File: src/rtl/bcd_updown_counter_pkg.sv
// Shared constants for the BCD up/down counter: digit width, default digit
// ceiling, direction encodings and the illegal-digit clamp helper.
package bcd_pkg;

    localparam int DIGIT_WIDTH       = 4;
    localparam int DEFAULT_DIGIT_MAX = 9;

    localparam logic DIR_UP   = 1'b1;
    localparam logic DIR_DOWN = 1'b0;

    function automatic logic [DIGIT_WIDTH-1:0] clampDigit(
        input logic [DIGIT_WIDTH-1:0] value,
        input logic [DIGIT_WIDTH-1:0] ceiling
    );
        return (value > ceiling) ? ceiling : value;
    endfunction

endpackage

File: src/rtl/bcd_updown_counter_if.sv
// Control and data bundle of the BCD up/down counter.
// The master drives count/load requests; the slave returns count, carry and load error.
interface bcd_updown_counter_if
    import bcd_pkg::*;
#(
    parameter int DIGITS = 2
);

    logic                          enable;
    logic                          load;
    logic                          up_down;
    logic [DIGIT_WIDTH*DIGITS-1:0] din;
    logic [DIGIT_WIDTH*DIGITS-1:0] dout;
    logic                          cout;
    logic                          load_err;

    modport master (
        output enable, load, up_down, din,
        input  dout, cout, load_err
    );

    modport slave (
        input  enable, load, up_down, din,
        output dout, cout, load_err
    );

endinterface

File: src/rtl/bcd_updown_counter_digit.sv
// One BCD decade: wraps between 0 and DIGIT_MAX, emits carry/borrow co.
// Latency 1 cycle for load/count; co and err are combinational.
module bcd_digit
    import bcd_pkg::*;
#(
    parameter int DIGIT_MAX = DEFAULT_DIGIT_MAX
) (
    input  logic                   clock,
    input  logic                   reset,
    input  logic                   ci,
    input  logic                   up_down,
    input  logic                   load,
    input  logic [DIGIT_WIDTH-1:0] dinDigit,
    output logic [DIGIT_WIDTH-1:0] digit,
    output logic                   co,
    output logic                   err
);

    localparam logic [DIGIT_WIDTH-1:0] MAX_DIGIT = DIGIT_WIDTH'(DIGIT_MAX);

    logic atTerminal;

    // Terminal depends on direction so the same edge both wraps and ripples.
    assign atTerminal = (up_down == DIR_UP) ? (digit == MAX_DIGIT) : (digit == '0);
    assign co         = ci & atTerminal;
    assign err        = load & (dinDigit > MAX_DIGIT);

    always_ff @(posedge clock) begin
        if (reset) begin
            digit <= '0;
        end else if (load) begin
            digit <= clampDigit(dinDigit, MAX_DIGIT);
        end else if (ci) begin
            if (up_down == DIR_UP) begin
                digit <= atTerminal ? '0 : digit + 4'd1;
            end else begin
                digit <= atTerminal ? MAX_DIGIT : digit - 4'd1;
            end
        end
    end

endmodule

File: src/rtl/bcd_updown_counter.sv
// Cascadable multi-decade BCD up/down counter with clamped parallel load.
// Latency 1 cycle load/count to dout; cout is combinational; no backpressure.
module bcd_updown_counter
    import bcd_pkg::*;
#(
    parameter int DIGITS    = 2,
    parameter int DIGIT_MAX = DEFAULT_DIGIT_MAX
) (
    input  logic                 clock,
    input  logic                 reset,
    bcd_updown_counter_if.slave  bus
);

    logic [DIGITS:0]   carryChain;
    logic [DIGITS-1:0] digitErr;
    logic              loadErrQ;

    // Load outranks counting, so a load edge never injects a carry.
    assign carryChain[0] = bus.enable & ~bus.load;

    for (genvar k = 0; k < DIGITS; k++) begin : g_digit
        bcd_digit #(
            .DIGIT_MAX (DIGIT_MAX)
        ) u_digit (
            .clock    (clock),
            .reset    (reset),
            .ci       (carryChain[k]),
            .up_down  (bus.up_down),
            .load     (bus.load),
            .dinDigit (bus.din[k*DIGIT_WIDTH +: DIGIT_WIDTH]),
            .digit    (bus.dout[k*DIGIT_WIDTH +: DIGIT_WIDTH]),
            .co       (carryChain[k+1]),
            .err      (digitErr[k])
        );
    end

    always_ff @(posedge clock) begin
        if (reset) begin
            loadErrQ <= 1'b0;
        end else begin
            loadErrQ <= |digitErr;
        end
    end

    assign bus.load_err = loadErrQ;
    assign bus.cout     = carryChain[DIGITS];

endmodule

File: src/flat_wrapper.sv
// flat-port wrapper written by rule: the top's interface ports become plain ports
module bcd_updown_counter_flat import bcd_pkg::*;
#(
    parameter int DIGITS    = 2,
    parameter int DIGIT_MAX = DEFAULT_DIGIT_MAX
)
  (clock, reset, bus_enable, bus_load, bus_up_down, bus_din, bus_dout, bus_cout, bus_load_err);
  bcd_updown_counter_if #(.DIGITS(DIGITS)) bus_i ();
  input  logic clock;
  input  logic reset;
  input wire logic [$bits(bus_i.enable)-1:0] bus_enable;
  input wire logic [$bits(bus_i.load)-1:0] bus_load;
  input wire logic [$bits(bus_i.up_down)-1:0] bus_up_down;
  input wire logic [$bits(bus_i.din)-1:0] bus_din;
  output wire logic [$bits(bus_i.dout)-1:0] bus_dout;
  output wire logic [$bits(bus_i.cout)-1:0] bus_cout;
  output wire logic [$bits(bus_i.load_err)-1:0] bus_load_err;
  assign bus_i.enable = bus_enable;
  assign bus_i.load = bus_load;
  assign bus_i.up_down = bus_up_down;
  assign bus_i.din = bus_din;
  assign bus_dout = bus_i.dout;
  assign bus_cout = bus_i.cout;
  assign bus_load_err = bus_i.load_err;
  bcd_updown_counter #(.DIGITS(DIGITS), .DIGIT_MAX(DIGIT_MAX)) u_core (.clock(clock), .reset(reset), .bus(bus_i));
endmodule
File: config.mk
export PLATFORM = ihp-sg13g2
export DESIGN_NAME = bcd_updown_counter_flat
export DESIGN_NICKNAME = d
export VERILOG_FILES = /design/src/rtl/bcd_updown_counter_pkg.sv /design/src/rtl/bcd_updown_counter_if.sv /design/src/rtl/bcd_updown_counter_digit.sv /design/src/rtl/bcd_updown_counter.sv /design/src/flat_wrapper.sv
export SDC_FILE = /design/constraint.sdc
export NUM_CORES = 1
export LEC_CHECK = 0
export ABC_CLOCK_PERIOD_IN_PS = 2900
export BUFFER_PORTS_ARGS = -buffer_cell sg13g2_buf_4
export CAP_MARGIN = 5
export CORE_AREA = 20 20 83 86
export CTS_CLUSTER_SIZE = 6
export DETAILED_ROUTE_END_ITERATION = 7
export DIE_AREA = 0 0 103 106
export GPL_ROUTABILITY_DRIVEN = 0
export PLACE_DENSITY = 0.66
export SYNTH_ARGS = -nofsm -noshare
export SYNTH_HDL_FRONTEND = slang
export SYNTH_SLANG_ARGS = --single-unit
export TNS_END_PERCENT = 50
File: constraint.sdc
create_clock -name clock -period 2.9 [get_ports clock]
set_input_delay 0.435 -clock clock [delete_from_list [all_inputs] [get_ports clock]]
set_output_delay 0.435 -clock clock [all_outputs]
set_load 0.005 [all_outputs]
# Word level (Yosys, flattened, before mapping)
# Index checks and enable logic that the tools add are counted.
# totals
out_inout_bits,10
input_bits,13
regBits,9
elab_cells,36
# classes
reduce_logical,5
n_bitwise,6
order_cmp,2
add_sub_neg,4
muxes,14
n_eq_ne,2
# ops
cell,count
4-bit two-way mux,12
4-bit by 1-bit adder with 4-bit output (second input constant),2
4-bit equality test (second input constant),2
4-bit greater-than comparator (second input constant),2
4-bit logical NOT,2
4-bit by 1-bit subtractor with 4-bit output (second input constant),2
1-bit AND,5
2-bit nonzero test,2
1-bit two-way mux,2
2-bit OR reduction,1
1-bit inverter,1

# Logic depth before layout (Yosys ltp)
# Gate-level depths: netlist of run 1.
# logic_depth
depth_word,6
mapped_depth,6
mapped_depth_nobuf,5

# By module
# A second synthesis of run 1 with hierarchy kept.
# unflattened
cells_unflattened,109
hier_area_um2,1500.3
# by_module_without_submodules
module,area_each_um2,cells_each,instances,seq_area_each_um2
bcd_digit (u_core.g_digit[1].u_digit),705.7,52,1,196.0
bcd_digit (u_core.g_digit[0].u_digit),703.9,52,1,196.0
bcd_updown_counter,90.7,5,1,49.0

# Least setup slack after synthesis of run 1
# Ideal clock, no wire load.
# synth_timing
path_kind,input to output
startpoint,input bus_up_down
endpoint,output bus_cout
arrival_ps,1061
required_ps,2465
path_slack_ps,1404
path_buffers,1
stages,5
path_cell_list,buf_8 nor2_2 mux2_2 nand3_1 nor4_1
# synth_between
elab_chain_cells,3
elab_cells_between_ends,4
cone_classes,mux: 2; bitwise: 2
# synth_rtl
item,line,rtl
start: declaration,flat_wrapper.sv:13,input wire logic [$bits(bus_i.up_down)-1:0] bus_up_down;
1-bit two-way mux,bcd_updown_counter_digit.sv:24,assign atTerminal = (up_down == DIR_UP) ? (digit == MAX_DIGIT) : (digit == '0);
1-bit AND,bcd_updown_counter_digit.sv:25,assign co = ci & atTerminal;
1-bit AND (*),bcd_updown_counter_digit.sv:25,
end: declaration,flat_wrapper.sv:16,output wire logic [$bits(bus_i.cout)-1:0] bus_cout;
# Every way passes the cells marked *; elsewhere a longest branch is shown, timed or not.

# Worst setup path after layout of run 1
# Same ends and word-level chain as after synthesis.

==> impl_metrics.json, run 1 <==
{
  "synth-simple-area-share_pct": 29.0,
  "mostFrequentLayoutCell": "buf_4",
  "synth_comb_area_leader": "simple AND/OR/NAND/NOR gates",
  "antennaDiodeCount": 0,
  "critPathRequiredTime_ps": 2470,
  "hp-class": "in2reg",
  "grt_max_degree": 9,
  "ff2ff_setup_slack_ps": 1610,
  "slew_headroom_pct": 88.9,
  "final-max-slew-violation-count": 0,
  "dp_hpwl_um": 2290,
  "peakVddDrop_mv": 1.53,
  "viasPerCell": 5.97,
  "fin_util_pct": 45.8,
  "synth_seq_area_share_pct": 32.4,
  "r2r_cells": 5,
  "setup_viol": 0,
  "critPathArrivalTime_ps": 1510,
  "cts_setup_buffers": 0,
  "cp_cell_sequence": "buf_4 > buf_1 > nor2_2 > mux2_2 > nand3_1 > nor4_1 > buf_4",
  "wl_per_cell_um": 21.4,
  "clockRootBuffer": "buf_2",
  "rows": 16,
  "n_tap_cell": 0,
  "synth_area_per_cell_um2": 14.2,
  "fin_worst_skew_ps": 2.07,
  "finalSetupTns_ps": 0,
  "cap_viol_max_count": 0,
  "cts_tree": "done",
  "clockBufferDepth": 2,
  "cp_slowest_cell": "nor4_1",
  "tightestPinTransition_ps": 278,
  "p_leak_nw": 138,
  "drv_fanout": 0,
  "post-route-period-util_pct": 66.9,
  "cts_made_buffers": 3,
  "period_needed_ps": 1940,
  "clk_pin_slew_ps": 60,
  "nets": 145,
  "synth.distinct_cells": 29,
  "num-fill-cells": 231,
  "syn_inst": 96,
  "final_layout_size_suffix_gt1_share_pct": 21.4,
  "dr.pass1.iters": 4,
  "cp.depth": 7,
  "fp.dieH_um": 106,
  "num_vias": 782,
  "setup_slack_ps": 959,
  "grt_first_pass_wirelength_um": 4710,
  "antenna_found_initial": 0,
  "fmax_ghz": 0.515,
  "clock_latency_ps": 150,
  "wl_um": 2800,
  "pin_count": 23,
  "place_area_mm2": 0.00169,
  "synth.area.mux_share_pct": 4.14,
  "design_area_mm2": 0.00173,
  "start_kind": "primary input",
  "synth_compound_area_share_pct": 18.4,
  "r2r_start": "u_core.g_digit[0].u_digit.digit[0]$_SDFFE_PP0P_",
  "end_kind": "output port",
  "floorplan.initialDensity_pct": 36.0,
  "crit_start": "bus_up_down",
  "cpLargestDelayFamily": "simple AND/OR/NAND/NOR gates",
  "rsz0062_at_grt": "false",
  "critPathMaxFanout": 8,
  "cts-hold-fix-buffers": 0,
  "ant_nets": 0,
  "coreArea_mm2": 0.00377,
  "cts_htree_levels": 1,
  "die_x_um": 103,
  "cts_resized": 0,
  "crit_top_cell": "buf_4",
  "synth_xor_xnor_area_share_pct": 6.41,
  "area_growth_pct": 27.1,
  "io_buffers": 22,
  "post-place-ws_ps": 980,
  "final_cell_mix": "22 x buf_4, 9 x a21oi_1, 9 x dfrbpq_1, 9 x tiehi",
  "criticalPathCategory": "in2out",
  "drc": 0,
  "endpoint": "bus_cout",
  "power.density_mw_per_mm2": 174,
  "numClockSinks": 9,
  "hold_viol": 0,
  "cp_num_buf_inv": 3,
  "synth-seq-cells": 9,
  "outcome": "completed",
  "cpPeakStageDelay_ps": 230,
  "grt_pass1_vias": 819,
  "overflow": 0,
  "yosys_warnings": 1,
  "syn_area_mm2": 0.00136,
  "grt_use_total_pct": 3.77,
  "drt_iter0_markers": 36,
  "dieArea_mm2": 0.0109,
  "r2r_end": "u_core.g_digit[1].u_digit.digit[0]$_SDFFE_PP0P_"
}
==> through the flow <==
stage / hold slack [ps] / cells / total power, mW
after floorplan: 394 / 104 / 0.227
after global placement: 444 / 127 / 0.254
after detailed placement: 433 / 127 / 0.254
after CTS: 433 / 131 / 0.303
after global routing: 426 / 131 / 0.317
final: 437 / 131 / 0.301
==> worst min path at each step <==
| stage | cells past startpoint | start | slack (ps) | to |
|---|---|---|---|---|
| after floorplan | 2 | u_core.g_digit[0].u_digit.digit[0]$_SDFFE_PP0P_ | 390 | u_core.g_digit[0].u_digit.digit[0]$_SDFFE_PP0P_ |
| after global placement | 3 | u_core.g_digit[0].u_digit.digit[3]$_SDFFE_PP0P_ | 440 | u_core.g_digit[0].u_digit.digit[3]$_SDFFE_PP0P_ |
| after detailed placement | 2 | u_core.g_digit[0].u_digit.digit[0]$_SDFFE_PP0P_ | 430 | u_core.g_digit[0].u_digit.digit[0]$_SDFFE_PP0P_ |
| after CTS | 2 | reset | 430 | u_core.g_digit[0].u_digit.digit[3]$_SDFFE_PP0P_ |
| after global routing | 2 | reset | 430 | u_core.g_digit[0].u_digit.digit[3]$_SDFFE_PP0P_ |
| final | 2 | reset | 440 | u_core.g_digit[0].u_digit.digit[3]$_SDFFE_PP0P_ |
==> kinds of logic after synthesis <==
kind of cell / count (synthesis)
and+or+nand+nor: 41
DFF: 9
AOI/OAI and AO/OA: 24
other: 1
muxes: 3
buffers and inverters: 12
xor gates and xnor gates: 6
==> worst register-to-register path, stage delays in order, from the launching register on <==
cell and delay, ps:
dfrbpq_1 280, and2_1 180, mux2_2 150, nand3_1 220, xor2_1 160, a221oi_1 160
==> power by group <==
group          total [mW]  switching, mW  internal, mW
sequential          0.184        0.00734         0.177
clock              0.0497         0.0279        0.0216
combinational      0.0674         0.0317        0.0357
total               0.301         0.0669         0.234
==> sequential cells by signal, indices dropped and copies added, names as in the netlist <==
signal / cells
u_core.g_digit.u_digit.digit: 8
u_core.bus.load_err: 1
==> area by class of cell <==
| class | instances | area, um^2 | share of cell area (%) |
|---|---|---|---|
| inverter | 7 | 38.1 | 2.21 |
| sequential | 9 | 441 | 25.5 |
| multi-input combinational | 74 | 787 | 45.6 |
| timing repair buffer | 28 | 363 | 21.0 |
| tie | 9 | 65.3 | 3.78 |
| clock inverter | 1 | 5.44 | 0.315 |
| clock buffer | 3 | 27.2 | 1.58 |
==> metal layers <==
layer | routed length [um] | GRT usage [%]
Metal4 | 64 | 0
Metal5 | 0 | 0
Metal2 | 1480 | 10.1
Metal3 | 1260 | 5.66
==> Yosys cell counts <==
cell      number  area, um^2
dfrbpq_1       9         441
nand4_1        2        21.8
nand3_1        6        54.4
xor2_1         1        14.5
a221oi_1       4        58.1
nor4_1         5        54.4
nor2b_1        1        9.07
nor2_2         1        10.9
and2_1         2        18.1
nand2_1        6        43.5
nand2b_1       1        9.07
inv_1          7        38.1
or2_1          1        9.07
a21oi_1        9        81.6
buf_8          3        70.8
buf_1          2        14.5
nand3b_1       2        25.4
and3_1         1        12.7
and4_1         1        14.5
o21ai_1        8        72.6
nor2_1         6        43.5
xnor2_1        5        72.6
tiehi          1        7.26
a21o_1         3        38.1
or4_1          1        14.5
and4_2         1        16.3
mux2_1         2        36.3
nor3_1         4        36.3
mux2_2         1        20.0
No activity file was read; power rests on OpenSTA's default activity.
==> inputs of run 2 (changes only) <==
--- a/config.mk
+++ b/config.mk
@@ -5,7 +5,7 @@
 export SDC_FILE = /design/constraint.sdc
 export NUM_CORES = 1
 export LEC_CHECK = 0
-export ABC_CLOCK_PERIOD_IN_PS = 2900
+export ABC_CLOCK_PERIOD_IN_PS = 2000
 export BUFFER_PORTS_ARGS = -buffer_cell sg13g2_buf_4
 export CAP_MARGIN = 5
 export CORE_AREA = 20 20 83 86
==> constraint.sdc (replaced) <==
create_clock -name clock -period 2 [get_ports clock]
set_input_delay 0.3 -clock clock [delete_from_list [all_inputs] [get_ports clock]]
set_output_delay 0.3 -clock clock [all_outputs]
set_load 0.005 [all_outputs]
==> run 2 against run 1 <==
Die area did not move. First-iteration DRC count rose by 140%. Clock-buffer cell count did not move. Sequential cell count did not move. Wire length rose by 5.3%. Setup slack got worse by 570 ps. Clock skew rose by 2.5 ps. Non-clock buffer count did not move. Critical path type is now reg2out. Largest power group unchanged.
==> impl_metrics.json, run 2 (synthesis gave the netlist of run 1 again) <==
{
  "cap_viol_max_count": 0,
  "fmax_ghz": 0.623,
  "cp_cell_sequence": "and2_1 > mux2_2 > nand3_1 > nor4_1 > buf_4",
  "numClockSinks": 9,
  "wl_um": 2950,
  "dr.pass1.iters": 4,
  "power.density_mw_per_mm2": 255,
  "cts_htree_levels": 1,
  "min_path_cells": 2,
  "clockRootBuffer": "buf_2",
  "cts_resized": 0,
  "coreArea_mm2": 0.00377,
  "cpPeakStageDelay_ps": 280,
  "antenna_found_initial": 0,
  "antennaDiodeCount": 0,
  "largest_reg_flops": 8,
  "dr_wl_metal3_um": 1300,
  "grt_pass1_vias": 831,
  "area_growth_pct": 27.1,
  "r2r_cells": 5,
  "clockBufferDepth": 2,
  "place_area_mm2": 0.00169,
  "cp_num_buf_inv": 1,
  "grt_max_degree": 9,
  "route.metal4.wl_um": 84,
  "outcome": "completed",
  "rows": 16,
  "clock_latency_ps": 160,
  "overflow": 0,
  "setup_viol": 0,
  "top_usage_layer": "Metal2",
  "critPathRequiredTime_ps": 1700,
  "drc": 0,
  "drt_iter0_markers": 87,
  "r2r_end": "u_core.g_digit[1].u_digit.digit[0]$_SDFFE_PP0P_",
  "period_needed_ps": 1610,
  "whs_ps": 289,
  "tightestPinTransition_ps": 255,
  "cp_slowest_cell": "dfrbpq_1",
  "metal2_length_um": 1560,
  "start_kind": "register",
  "wl_per_cell_um": 22.5,
  "cpLargestDelayFamily": "simple AND/OR/NAND/NOR gates",
  "floorplan.initialDensity_pct": 36.0,
  "p_leak_nw": 135,
  "n_tap_cell": 0,
  "peakVddDrop_mv": 1.22,
  "design_area_mm2": 0.00173,
  "use_metal2_pct": 11.1,
  "top_register": "u_core.g_digit.u_digit.digit",
  "cts_made_buffers": 3,
  "hold_viol": 0,
  "grt_use_total_pct": 4.08,
  "criticalPathCategory": "reg2out",
  "dp_cells": 127,
  "mostFrequentLayoutCell": "buf_4",
  "nets": 145,
  "ant_nets": 0,
  "end_kind": "output port",
  "final_cell_mix": "22 x buf_4, 9 x a21oi_1, 9 x dfrbpq_1, 9 x tiehi",
  "final-max-slew-violation-count": 0,
  "instances_no_fill": 131,
  "grt_first_pass_wirelength_um": 4910,
  "critPathArrivalTime_ps": 1310,
  "num_vias": 766,
  "gr-usage-metal4_pct": 0.184,
  "final_layout_size_suffix_gt1_share_pct": 21.4,
  "pin_count": 23,
  "fin_worst_skew_ps": 4.54,
  "min_to": "u_core.g_digit[0].u_digit.digit[3]$_SDFFE_PP0P_",
  "dieArea_mm2": 0.0109,
  "rsz0062_at_grt": "false",
  "slew_headroom_pct": 89.8,
  "dp_hpwl_um": 2380,
  "cts_tree": "done",
  "hp-class": "in2reg",
  "drv_fanout": 0,
  "metal3_usage_pct": 5.89,
  "r2r_start": "u_core.g_digit[0].u_digit.digit[0]$_SDFFE_PP0P_",
  "finalSetupTns_ps": 0,
  "ff2ff_setup_slack_ps": 690,
  "critPathMaxFanout": 7,
  "hp-start": "reset",
  "viasPerCell": 5.85,
  "post-route-period-util_pct": 80.3,
  "cts-hold-fix-buffers": 0,
  "io_buffers": 22,
  "die_x_um": 103,
  "clk_pin_slew_ps": 60,
  "cts_setup_buffers": 0,
  "fp.dieH_um": 106
}
-- run 2: cell counts in the layout (fill, tap and decap cells not counted) --
Identical to the previous run, type by type.
-- run 2: area by class of cell --
class | instances | area [um^2]
fillers | 244 | 2050
clock inverters | 1 | 5.44
tie cells | 9 | 65.3
clock buffers | 3 | 27.2
inverters | 7 | 38.1
repair buffers | 28 | 363
multi-input cells | 74 | 787
flip-flops and latches | 9 | 441
-- run 2: worst max path at each step --
stage | from | end | slack, ps | cells after the start
2_1_floorplan | bus_up_down | bus_cout | 770 | 5
3_3_place_gp | bus_up_down | bus_cout | 510 | 6
3_5_place_dp | bus_up_down | bus_cout | 500 | 6
4_1_cts | u_core.g_digit[0].u_digit.digit[0]$_SDFFE_PP0P_ | bus_cout | 380 | 5
5_1_grt | u_core.g_digit[0].u_digit.digit[0]$_SDFFE_PP0P_ | bus_cout | 270 | 5
6_report | u_core.g_digit[0].u_digit.digit[0]$_SDFFE_PP0P_ | bus_cout | 390 | 5
-- run 2: stage by stage --
step                      utilization [%]  setup WS [ps]  total power, mW
after floorplan                         -            774            0.330
after global placement               44.9            508            0.368
after detailed placement             44.9            499            0.369
after CTS                            45.8            380            0.444
after global routing                 45.8            269            0.463
final                                45.8            394            0.440
-- run 2: layer usage --
layer	part of all wire, %	vias up
Metal5	0	-
Metal4	2.8	0
Metal3	44	7
Metal2	53	345
Metal1	-	414
-- run 2: where the power goes --
part | internal (mW) | switching, mW
Clock | 0.0314 | 0.0423
Sequential | 0.257 | 0.0108
Combinational | 0.0518 | 0.0468
Total | 0.340 | 0.0999
